<file path="src/rtl/ula_arbiter.sv">
// Round-robin arbiter/sequencer sharing one ALU between two requesters; result returned 2 edges after the grant edge.
// Readies stay low outside IDLE; a stalled response (rsp_ready=0) holds the FSM in RESP with data/id stable.
module ula_arbiter #(
   parameter int WIDTH = 8,
   parameter int OPW   = 3
) (
   input  logic             clk,
   input  logic             rst_n,
   input  logic             req0_valid,
   output logic             req0_ready,
   input  logic [OPW-1:0]   req0_op,
   input  logic [WIDTH-1:0] req0_a,
   input  logic [WIDTH-1:0] req0_b,
   input  logic             req1_valid,
   output logic             req1_ready,
   input  logic [OPW-1:0]   req1_op,
   input  logic [WIDTH-1:0] req1_a,
   input  logic [WIDTH-1:0] req1_b,
   output logic [OPW-1:0]   alu_ctrl,
   output logic [WIDTH-1:0] alu_scr0,
   output logic [WIDTH-1:0] alu_scr1,
   input  logic [WIDTH-1:0] alu_result,
   output logic             rsp_valid,
   input  logic             rsp_ready,
   output logic [WIDTH-1:0] rsp_data,
   output logic             rsp_id,
   output logic             busy,
   output logic [15:0]      done_cnt
);

   localparam logic [1:0] ST_IDLE = 2'd0;
   localparam logic [1:0] ST_EXEC = 2'd1;
   localparam logic [1:0] ST_RESP = 2'd2;

   typedef struct packed {
      logic [OPW-1:0]   op;
      logic [WIDTH-1:0] a;
      logic [WIDTH-1:0] b;
   } req_t;

   logic [1:0]       r_state;
   logic             r_last;
   req_t             r_req;
   logic             r_id;
   logic             r_rsp_valid;
   logic [WIDTH-1:0] r_rsp_data;
   logic             r_rsp_id;
   logic [15:0]      r_done_cnt;

   logic             w_idle;
   logic             w_gnt0;
   logic             w_gnt1;
   logic             w_accept;
   req_t             w_sel;

   // r_last holds the id granted last; on a tie the other requester wins
   assign w_idle   = (r_state == ST_IDLE);
   assign w_gnt1   = req1_valid & (~req0_valid | ~r_last);
   assign w_gnt0   = req0_valid & ~w_gnt1;
   assign w_accept = w_idle & (w_gnt0 | w_gnt1);
   assign w_sel    = w_gnt1 ? req_t'{req1_op, req1_a, req1_b}
                            : req_t'{req0_op, req0_a, req0_b};

   assign req0_ready = w_idle & w_gnt0;
   assign req1_ready = w_idle & w_gnt1;

   always_ff @(posedge clk or negedge rst_n) begin
      if (!rst_n) begin
         r_state     <= ST_IDLE;
         r_last      <= 1'b1;
         r_req       <= '0;
         r_id        <= 1'b0;
         r_rsp_valid <= 1'b0;
         r_rsp_data  <= '0;
         r_rsp_id    <= 1'b0;
         r_done_cnt  <= '0;
      end else begin
         case (r_state)
            ST_IDLE: begin
               if (w_accept) begin
                  r_req   <= w_sel;
                  r_id    <= w_gnt1;
                  r_state <= ST_EXEC;
               end
            end
            ST_EXEC: begin
               r_rsp_data  <= alu_result;
               r_rsp_id    <= r_id;
               r_rsp_valid <= 1'b1;
               r_state     <= ST_RESP;
            end
            ST_RESP: begin
               if (rsp_ready) begin
                  r_rsp_valid <= 1'b0;
                  r_last      <= r_rsp_id;
                  if (r_done_cnt != 16'hFFFF) begin
                     r_done_cnt <= r_done_cnt + 16'd1;
                  end
                  r_state <= ST_IDLE;
               end
            end
            default: r_state <= ST_IDLE;
         endcase
      end
   end

   assign alu_ctrl  = r_req.op;
   assign alu_scr0  = r_req.a;
   assign alu_scr1  = r_req.b;
   assign rsp_valid = r_rsp_valid;
   assign rsp_data  = r_rsp_data;
   assign rsp_id    = r_rsp_id;
   assign busy      = ~w_idle;
   assign done_cnt  = r_done_cnt;

endmodule

</file>
<file path="config.mk">
export PLATFORM = asap7
export DESIGN_NAME = ula_arbiter
export DESIGN_NICKNAME = d
export VERILOG_FILES = /design/src/rtl/ula_arbiter.sv
export SDC_FILE = /design/constraint.sdc
export NUM_CORES = 1
export LEC_CHECK = 0
export BUFFER_PORTS_ARGS = -buffer_cell BUFx2_ASAP7_75t_R
export CORE_ASPECT_RATIO = 0.5
export CORE_MARGIN = 1.5
export CORE_UTILIZATION = 49
export CORNER = TC
export DETAILED_ROUTE_END_ITERATION = 8
export PLACE_DENSITY = 0.89
export SLEW_MARGIN = 20
export SYNTH_ARGS = -nofsm -noshare
export SYNTH_HDL_FRONTEND = slang
export SYNTH_SLANG_ARGS = --single-unit
</file>
<file path="constraint.sdc">
# times in ps, capacitances in fF
create_clock -name clk -period 430 [get_ports clk]
set_input_delay 64.5 -clock clk [delete_from_list [all_inputs] [get_ports clk]]
set_output_delay 64.5 -clock clk [all_outputs]
set_load 1 [all_outputs]
</file>
### After elaboration in Yosys (flattened, before gate mapping)

Cells that the tools add are included.

| word-level totals | value |
|---|---|
| register bits | 49 |
| bits of input ports | 51 |
| logic and storage cells | 40 |

| cells by class | value |
|---|---|
| add/subtract/negate cells | 1 |
| eq/ne operators | 5 |
| multiplexer cells | 6 |
| bitwise operators | 11 |
| reductions and logical operators | 7 |

Operators by type and width:

| cell | number |
|---|---|
| $mux W19 | 1 |
| $add A16 B1 Y16 const B | 1 |
| $ne A16 B16 Y1 const B | 1 |
| $reduce_and A2 Y1 | 4 |
| $pmux W2 S3 | 1 |
| $and A1 B1 Y1 | 5 |
| $mux W2 | 2 |
| $not A1 Y1 | 4 |
| $reduce_and A3 Y1 | 1 |
| $eq A2 B1 Y1 const B | 1 |
| $eq A2 B2 Y1 const B | 1 |
| $logic_not A2 Y1 | 1 |
| $ne A2 B1 Y1 const B | 1 |
| $ne A2 B2 Y1 const B | 1 |
| $or A1 B1 Y1 | 2 |
| $pmux W1 S2 | 1 |
| $reduce_bool A2 Y1 | 1 |
| $mux W1 | 1 |

### Depth between registers and ports, before layout

Gate-level depths: netlist of run 1.

| logic depth | value |
|---|---|
| depth after elaboration | 9 |
| depth in mapped cells | 6 |
| mapped depth without buffers | 4 |

### Worst setup path after synthesis of run 1

No wires, ideal clock.

| timing | value |
|---|---|
| path kind | register to register |
| start | reg r_done_cnt[2], in the netlist done_cnt[2] |
| end | reg r_done_cnt[6], in the netlist done_cnt[6] |
| setup time | 25.2 ps |
| arrival | 237.2 ps |
| required time | 404.8 ps |
| path slack | 167.5 ps |
| cell stages (with the launch flop) | 6 |
| path through | DFFASRHQNx1 > OR4x1 > OR4x1 > BUFx6f > OR4x1 > XNOR2x1 |

| on the way | value |
|---|---|
| word-level cells in the longest chain between the ends | 2 |
| elaborated cells on any way between the ends | 3 |
| those cells by class | add/sub (1); eq/ne (1); reduce/logical (1) |

Ends and longest elaborated chain:

| item | line | source |
|---|---|---|
| start, declared | 48 | `logic [15:0] r_done_cnt;` |
| start signal, assigned | 97 | `r_done_cnt <= r_done_cnt + 16'd1;` |
| branches (longest 2 deep; another with $add A16 B1 Y16) | n/a |  |

Several ways; the timed one is not identified.
A chain may end at the register's enable or synchronous reset.

### Worst setup path after layout of run 1

| timing | value |
|---|---|
| start | reg r_state[1] |
| end | out req1_ready |

| on the way | value |
|---|---|
| word-level cells in the longest chain between the ends | 2 |

Ends and longest elaborated chain:

| item | line | source |
|---|---|---|
| start, declared | 41 | `logic [1:0] r_state;` |
| start signal, assigned | 69 | `r_state <= ST_IDLE;` |
| start signal, assigned | 83 | `r_state <= ST_EXEC;` |
| start signal, assigned | 90 | `r_state <= ST_RESP;` |
| $logic_not A2 Y1 | 57 | `assign w_idle = (r_state == ST_IDLE);` |
| $and A1 B1 Y1 | 65 | `assign req1_ready = w_idle & w_gnt1;` |
| end, declared | 15 | `output logic req1_ready,` |

No other way between the ends.

==> flow_metrics.py, run 1 <==
metrics = {
    "sta": {
        "rsz0062_at_grt": "no",
        "fmax_mhz": 3020,
        "slew_headroom_pct": 33.8,
        "finalHoldViolCount": 0,
        "fin_skew_ps": 4.26,
        "slew_viol_final": 0,
        "worst_pin_slew_ps": 212,
        "setup_tns_ps": 0,
        "finalSetupViolations": 0,
        "fin_crit_sh_pct": 77.1,
        "fin_crit_ps": 332,
    },
    "route": {
        "detail_route.vias_per_cell": 6.53,
        "drc": 0,
        "routedWlPerCell_um": 1.95,
        "vias": 2855,
        "detail_route.first_pass.iterations": 3,
        "dr.first_iter.drc_count": 60,
        "drtAntennaViolNets": 0,
        "wirelength_um": 852,
    },
    "clocking": {
        "clkSinkCount": 49,
        "cts_setup_buffers": 0,
        "clock-root-buffer": "BUFx4",
        "hold_buffers": 0,
        "cts_tree": "built",
        "cts.clk_slew.worst_paths_ps": 25,
        "cts_resized": 0,
        "clk_latency_ps": 58,
        "htreeDepth": 2,
        "clock_path_buffers": 2,
        "cts_made_buffers": 5,
    },
    "logic_synthesis": {
        "yosysTopAreaCell": "DFFASRHQNx1",
        "synth_top_area_share_pct": 48.8,
        "ys_warn_count": 1,
        "syn_area_per_cell_um2": 0.153,
        "seq_area_frac_synth_pct": 48.8,
        "synth_area_leaders": "DFFASRHQNx1 (49%), AOI211x1 (8.7%), AOI21x1 (6.7%)",
        "syn_inst": 249,
        "yosysUniqueCellTypes": 26,
        "syn_area_um2": 38.0,
        "synth-seq-cells": 49,
    },
    "pwr": {
        "switching_power_mw": 0.237,
        "p_leak_nw": 29.9,
        "p_int_mw": 0.376,
        "power-per-cell-area_nw_per_um2": 12600,
        "p_seq_share_pct": 43.7,
        "power.share.clock_pct": 11.1,
        "vdd_drop_max_mv": 4.96,
        "comb_power_share_pct": 45.2,
        "switching_share_pct": 38.7,
    },
    "worst_setup_path": {
        "slowest_stage": "DFFASRHQNx1",
        "cp_data_required_time_ps": 366,
        "crit_chain": "AND2x2 > INVx1 > NOR2x1 > BUFx2",
        "crit_arrival_ps": 267,
        "path_class": "flip-flop to output pin",
        "max_stage_delay_ps": 105,
        "crit_fanout": 16,
        "worst_setup_path_start_kind": "flip-flop",
        "cp-end-kind": "output pin",
    },
    "global_route": {
        "grt_pass1_vias": 2842,
        "grt_pass1_wl_um": 1350,
        "grt_max_degree": 50,
        "grt_usage_pct": 7.16,
        "grt-ovfl-total": 0,
    },
    "layout": {
        "antennaDiodeCount": 0,
        "nFillCells": 389,
        "multi_input_area_um2": 16.0,
        "drive_gt1_share_pct": 37.7,
        "final_util_pct": 65.8,
        "syn2layout_area_growth_pct": 27.7,
        "num-nets-final": 443,
        "seqCellArea_um2": 18.6,
    },
    "floorplanning": {
        "row_count": 22,
        "dieWidth_um": 15.5,
        "core-area_um2": 73.8,
        "die_h_um": 9.23,
        "die-area_um2": 143,
        "initial_core_util_pct": 51.6,
        "pin_count": 99,
    },
    "place": {
        "port-buffer-count": 98,
        "dpl.hpwl_um": 695,
        "gp_congestion": 0.514,
    },
    "run_status": {
        "outcome": "finished clean",
    },
    "job": {
        "maxCapViolations": 0,
    },
    "hold_path": {
        "hp-class": "input pin to flip-flop",
    },
}
-- worst max-delay path: cells and delay by family (launching register included) --
kind | cells | cell delay (ps)
flip-flops | 1 | 105
AND/OR/NAND/NOR | 2 | 61
buffers and inverters | 2 | 43
-- cell families (layout without fill, tap and decap cells) --
| group | after synthesis | count (layout) | share of synthesized area [%] |
|---|---|---|---|
| AOI/OAI and AO/OA | 77 | 77 | 26.1 |
| xor gates and xnor gates | 11 | 11 | 4.79 |
| buffers and inverters | 66 | 162 | 8.93 |
| DFF | 49 | 49 | 48.8 |
| other | 1 | 49 | 0.115 |
| and+or+nand+nor | 45 | 45 | 11.2 |
-- final timing paths --
kind / start / to / slack (ps) / depth (start not counted)
hold / removal: req0_a[5] / alu_scr0[5] / 28 / 3
hold reg to reg: alu_scr0[0] / alu_scr0[0] / 58 / 1
min in group asynchronous: rst_n / done_cnt[7] / 43 / 1
max in group asynchronous: rst_n / r_last / 294 / 1
setup / recovery: r_state[1] / req1_ready / 98 / 4
setup reg to reg: r_state[1] / alu_ctrl[1] / 108 / 5
-- layout by cell type, fill, tap and decap left out, drive strengths merged, types with 9 or more instances in the layout --
cell       Yosys  routed
DFFASRHQN     49      49
AOI21         22      22
AND3          11      11
TIEHI          1      49
OR4           13      13
BUF           15     111
AOI211        19      19
INV           51      51
OA211         19      19
AO21           9       9
XNOR2         11      11
-- flip-flops by register name, summed over array words and instances (netlist names) --
signal / count
done_cnt: 16
rsp_data: 8
r_last: 1
rsp_valid: 1
r_id: 1
rsp_id: 1
alu_scr1: 8
alu_scr0: 8
r_state: 2
alu_ctrl: 3
-- power groups by stage --
stage	Clock, mW	Sequential [mW]	Combinational (mW)
5_1_grt	0.0721	0.271	0.293
3_3_place_gp	0	0.270	0.273
4_1_cts	0.0690	0.268	0.280
6_report	0.0680	0.268	0.277
3_5_place_dp	0	0.272	0.280
2_1_floorplan	0	0.262	0.195
-- cell usage after synthesis, drive strengths merged --
cell / n
INV: 51
DFFASRHQN: 49
AOI21: 22
AOI211: 19
OA211: 19
BUF: 15
OR4: 13
AND3: 11
XNOR2: 11
AO21: 9
OR3: 6
AND2: 4
OAI21: 4
NAND2: 3
NOR2: 3
OA21: 2
OR2: 2
AND4: 1
NOR3: 1
OA31: 1
OAI22: 1
OR5: 1
TIEHI: 1
-- final cells by class --
| type | instances | share of cell area (%) |
|---|---|---|
| sequential | 49 | 38.2 |
| tap | 44 | 2.64 |
| multi-input combinational | 133 | 33.0 |
| inverter | 51 | 4.59 |
| clock buffer | 8 | 1.50 |
| timing repair buffer | 103 | 15.6 |
| tie | 49 | 4.41 |
-- stage by stage --
stage,instances,power (mW),setup WS (ps),hold WS (ps),cell area (µm²)
after floorplan,297,0.457,168,37.8,40.1
after global placement,429,0.543,112,58.3,47.8
after detailed placement,429,0.552,105,59.1,47.8
after CTS,437,0.617,95.7,28.2,48.6
after global routing,437,0.636,89.4,27.1,48.6
final,437,0.613,98.3,28.1,48.6
-- routing by layer --
layer  global-route usage (%)  wire length [µm]
M2                       13.2               262
M3                       14.5               423
M4                       2.48                73
M5                       4.98                92
M6                          0                 0
M7                          0                 0
Note: power is estimated with default switching activity, not from simulation.
==> inputs of run 2 (changes only) <==
==> constraint.sdc (replaced) <==
# times in ps, capacitances in fF
create_clock -name clk -period 320 [get_ports clk]
set_input_delay 48 -clock clk [delete_from_list [all_inputs] [get_ports clk]]
set_output_delay 48 -clock clk [all_outputs]
set_load 1 [all_outputs]
==> flow_metrics.py, run 2 (synthesis gave the netlist of run 1 again) <==
metrics = {
    "floorplanning": {
        "die-area_um2": 143,
        "row_count": 22,
        "initial_core_util_pct": 51.6,
        "die_h_um": 9.23,
        "pin_count": 99,
        "core-area_um2": 73.8,
        "dieWidth_um": 15.5,
    },
    "route": {
        "drt-m2-wl_um": 263,
        "detail_route.first_pass.iterations": 4,
        "routed-wl-m4_um": 76,
        "vias": 2947,
        "drc": 0,
        "wirelength_um": 868,
        "dr_wl_m3_um": 441,
        "drtAntennaViolNets": 0,
        "detail_route.vias_per_cell": 6.65,
        "routedWlPerCell_um": 1.96,
        "dr.first_iter.drc_count": 65,
    },
    "worst_setup_path": {
        "path_common_cell": "OR4x1",
        "worst_setup_path_start_kind": "flip-flop",
        "path_class": "flip-flop to flip-flop",
        "crit_fanout": 12,
        "max_stage_delay_ps": 73,
        "cp_data_required_time_ps": 362,
        "critPathTopFamily": "simple AND/OR/NAND/NOR gates",
        "r2r_setup_slack_ps": 22,
        "critPathBufInv": 0,
        "crit_arrival_ps": 340,
        "slowest_stage": "OR4x1",
        "cp-end-kind": "flip-flop",
        "crit_chain": "OR4x1 > OR4x1 > OR4x1 > XNOR2x2",
    },
    "layout": {
        "syn2layout_area_growth_pct": 30.2,
        "multi_input_area_um2": 16.0,
        "drive_gt1_share_pct": 38.6,
        "nFillCells": 355,
        "largest_reg_flops": 16,
        "seqCellArea_um2": 18.6,
        "num-nets-final": 449,
        "layout_commonest_cell": "BUFx2",
        "final_cell_mix": "BUFx2 (98), INVx1 (51), DFFASRHQNx1 (49), TIEHIx1 (49), AOI21x1 (22)",
        "antennaDiodeCount": 0,
    },
    "sta": {
        "slew_headroom_pct": 47.5,
        "worst_pin_slew_ps": 168,
        "slew_viol_final": 0,
        "finalSetupViolations": 0,
        "fin_crit_sh_pct": 93.0,
        "rsz0062_at_grt": "no",
        "fin_crit_ps": 298,
        "fmax_mhz": 3360,
        "finalHoldViolCount": 0,
        "fin_skew_ps": 3.85,
        "setup_tns_ps": 0,
    },
    "pwr": {
        "finalPower_mw": 0.867,
        "p_leak_nw": 31.4,
        "power-per-cell-area_nw_per_um2": 17500,
        "vdd_drop_max_mv": 6.73,
    },
    "clocking": {
        "cts_setup_buffers": 0,
        "clkSinkCount": 49,
        "cts_resized": 0,
        "hold_buffers": 0,
        "cts_tree": "built",
        "clk_latency_ps": 59,
        "clock-root-buffer": "BUFx4",
        "htreeDepth": 2,
        "cts_made_buffers": 5,
        "cts.clk_slew.worst_paths_ps": 26,
        "clock_path_buffers": 2,
    },
    "job": {
        "maxCapViolations": 0,
    },
    "global_route": {
        "grt-ovfl-total": 0,
        "grt_pass1_vias": 2894,
        "grt_max_degree": 36,
        "grt_pass1_wl_um": 1400,
        "grt_usage_pct": 7.42,
    },
    "place": {
        "dpl.hpwl_um": 690,
        "port-buffer-count": 98,
        "gp_congestion": 0.523,
    },
    "hold_path": {
        "hp-class": "input pin to async pin",
    },
    "run_status": {
        "outcome": "finished clean",
    },
}
==> run 2: final cells by class <==
type / count / share of cell area, %
Sequential cell: 49 / 37.5
Clock buffer: 8 / 2.15
Tap cell: 44 / 2.59
Inverter: 51 / 4.50
Timing Repair Buffer: 109 / 16.6
Multi-Input combinational cell: 133 / 32.3
Tie cell: 49 / 4.33
==> run 2: worst register-to-register path: stages, from the launching register on <==
cell	delay, ps
DFFASRHQNx1	72
OR4x1	47
OR4x1	73
OR4x1	59
XNOR2x2	32
==> run 2: path summary, 6_finish.rpt <==
kind	start	end	cells after the start
worst min register to register	alu_scr1[6]	alu_scr1[6]	1
max in group asynchronous	rst_n	done_cnt[14]	2
worst max register to register	done_cnt[3]	done_cnt[11]	4
worst min-delay path	rst_n	done_cnt[4]	1
worst max-delay path	done_cnt[3]	done_cnt[11]	4
min in group clk	req0_op[1]	alu_ctrl[1]	3
==> run 2: where the power goes <==
| group | switching, mW | internal [mW] | total (mW) |
|---|---|---|---|
| Combinational | 0.211 | 0.187 | 0.398 |
| Sequential | 0.0579 | 0.292 | 0.350 |
| Clock | 0.0573 | 0.0623 | 0.120 |
| Total | 0.326 | 0.541 | 0.867 |
==> run 2: per-stage QoR <==
| step | setup slack [ps] | cells | hold slack (ps) | cell area (µm²) | utilization [%] |
|---|---|---|---|---|---|
| finish | 22.3 | 443 | 8.62 | 49.5 | 67.2 |
| global route | 15.5 | 443 | 8.06 | 49.5 | 67.2 |
| CTS | 23.7 | 443 | 9.27 | 49.5 | 67.2 |
| detailed placement | 24.3 | 435 | 58.2 | 48.5 | 65.7 |
| global placement | 29.0 | 435 | 57.5 | 48.5 | 65.7 |
| floorplan | 57.5 | 297 | 21.3 | 40.1 | - |
==> run 2: routing by layer <==
| layer | up-vias | global-route usage (%) | share of wire (%) |
|---|---|---|---|
| M4 | 86 | 1.90 | 8.8 |
| M7 | - | 0 | 0 |
| M1 | 1087 | - | - |
| M6 | 0 | 0 | 0 |
| M5 | 0 | 4.69 | 9.9 |
| M3 | 225 | 15.4 | 51 |
| M2 | 1549 | 14.3 | 30 |
==> inputs of run 3 (changes only) <==
==> constraint.sdc (replaced) <==
# times in ps, capacitances in fF
create_clock -name clk -period 320 [get_ports clk]
set_input_delay 48 -clock clk [delete_from_list [all_inputs] [get_ports clk]]
set_output_delay 48 -clock clk [all_outputs]
set_load 2 [all_outputs]
==> flow_metrics.py, run 3 (synthesis gave the netlist of run 1 again) <==
metrics = {
    "run_status": {
        "outcome": "finished clean",
    },
    "sta": {
        "fin_skew_ps": 3.93,
        "worst_pin_slew_ps": 164,
        "finalSetupViolations": 0,
        "setup_tns_ps": 0,
        "fin_crit_sh_pct": 93.1,
        "slew_viol_final": 0,
        "slew_headroom_pct": 48.7,
        "worst_hold_slack_ps": 9.99,
        "finalHoldViolCount": 0,
        "fmax_mhz": 3360,
        "rsz0062_at_grt": "no",
        "fin_crit_ps": 298,
    },
    "route": {
        "detail_route.first_pass.iterations": 2,
        "drtAntennaViolNets": 0,
        "vias": 2947,
        "detail_route.vias_per_cell": 6.65,
        "dr.first_iter.drc_count": 58,
        "routedWlPerCell_um": 1.97,
        "wirelength_um": 873,
        "drc": 0,
    },
    "pwr": {
        "p_seq_share_pct": 39.5,
        "vdd_drop_max_mv": 6.82,
        "switching_share_pct": 40.5,
        "switching_power_mw": 0.358,
        "power.share.clock_pct": 12.1,
        "p_int_mw": 0.526,
        "comb_power_share_pct": 48.4,
        "finalPower_mw": 0.884,
        "p_leak_nw": 31.1,
        "power-per-cell-area_nw_per_um2": 17900,
    },
    "worst_setup_path": {
        "max_stage_delay_ps": 74,
        "path_common_cell": "OR4x1",
        "r2r_setup_slack_ps": 22,
        "critPathTopFamily": "simple AND/OR/NAND/NOR gates",
        "cp_data_required_time_ps": 363,
        "crit_arrival_ps": 341,
        "path_class": "flip-flop to flip-flop",
        "slowest_stage": "OR4x1",
        "r2r_cells": 4,
        "r2r_end": "done_cnt[11]",
        "cp-end-kind": "flip-flop",
        "crit_fanout": 12,
        "crit_chain": "OR4x1 > OR4x1 > OR4x1 > XNOR2x2",
        "worst_setup_path_start_kind": "flip-flop",
        "critPathBufInv": 0,
        "reg2reg_from": "done_cnt[3]",
    },
    "layout": {
        "layout_commonest_cell": "BUFx2",
        "syn2layout_area_growth_pct": 29.8,
        "largest_reg_flops": 16,
        "antennaDiodeCount": 0,
        "final_cell_mix": "BUFx2 (99), INVx1 (51), DFFASRHQNx1 (49), TIEHIx1 (49), AOI21x1 (22)",
        "num-nets-final": 449,
        "nFillCells": 380,
        "seqCellArea_um2": 18.6,
        "drive_gt1_share_pct": 38.6,
        "multi_input_area_um2": 16.0,
    },
    "hold_path": {
        "min_to": "alu_scr1[0]",
        "hold_path_startpoint": "req0_b[0]",
        "hp-class": "input pin to flip-flop",
        "min_path_cells": 3,
    },
    "floorplanning": {
        "core-area_um2": 73.8,
        "die-area_um2": 143,
        "die_h_um": 9.23,
        "pin_count": 99,
        "row_count": 22,
        "initial_core_util_pct": 51.6,
        "dieWidth_um": 15.5,
    },
    "place": {
        "port-buffer-count": 98,
        "gp_congestion": 0.525,
        "dpl.hpwl_um": 698,
    },
    "clocking": {
        "cts_made_buffers": 5,
        "clock-root-buffer": "BUFx4",
        "hold_buffers": 0,
        "clk_latency_ps": 59,
        "cts.clk_slew.worst_paths_ps": 28,
        "clock_path_buffers": 2,
        "cts_resized": 0,
        "clkSinkCount": 49,
        "cts_setup_buffers": 0,
        "htreeDepth": 2,
        "cts_tree": "built",
    },
    "job": {
        "maxCapViolations": 0,
    },
    "global_route": {
        "grt_max_degree": 36,
        "grt_usage_pct": 7.45,
        "grt_pass1_wl_um": 1410,
        "grt_pass1_vias": 2814,
        "grt-ovfl-total": 0,
    },
}
-- run 3: changes by cell type in the layout (fill, tap and decap cells not counted) --
cell / previous run / this run
INVx6: 0 / 1
BUFx2: 98 / 99
BUFx8: 2 / 0
-- run 3: power by group through the flow --
stage	logic, mW	registers [mW]	clock network [mW]
3_3_place_gp	0.422	0.353	0
4_1_cts	0.432	0.349	0.107
6_report	0.428	0.349	0.107
3_5_place_dp	0.430	0.356	0
2_1_floorplan	0.292	0.351	0
5_1_grt	0.451	0.354	0.112
-- run 3: how the worst max path moves through the flow --
stage | from | endpoint | slack (ps) | cells past startpoint
floorplan | done_cnt[2] | done_cnt[6] | 56 | 5
global route | done_cnt[3] | done_cnt[11] | 16 | 4
detailed placement | done_cnt[3] | done_cnt[15] | 25 | 4
CTS | done_cnt[3] | done_cnt[11] | 24 | 4
finish | done_cnt[3] | done_cnt[11] | 22 | 4
global placement | done_cnt[3] | done_cnt[15] | 29 | 4
-- run 3: worst min-delay path, stage by stage --
cell and delay [ps]:
BUFx2 15, AOI211x1 14, AOI21x1 9
-- run 3: metrics by stage --
| step | instances | utilization, % | worst slack (ps) | cell area (µm²) |
|---|---|---|---|---|
| finish | 443 | 66.9 | 22.0 | 49.4 |
| global route | 443 | 66.9 | 16.1 | 49.4 |
| CTS | 443 | 66.9 | 23.9 | 49.4 |
| detailed placement | 435 | 65.7 | 25.2 | 48.5 |
| global placement | 435 | 65.7 | 29.3 | 48.5 |
| floorplan | 297 | - | 56.0 | 40.1 |
-- run 3: per-layer routing --
layer / GRT usage [%] / vias to the layer above / routed length, µm
M1: - / 1088 / -
M2: 14.4 / 1560 / 277
M3: 15.7 / 215 / 448
M4: 1.82 / 84 / 61
M5: 4.52 / 0 / 86
M6: 0 / 0 / 0
M7: 0 / - / 0
-- run 3: area by class of cell --
cell class / instances / area share (%)
clock buffer: 7 / 1.59
inverter: 51 / 4.52
tap: 44 / 2.60
sequential: 49 / 37.6
tie: 49 / 4.34
clock inverter: 1 / 0.236
timing repair buffer: 109 / 16.7
multi-input combinational: 133 / 32.4
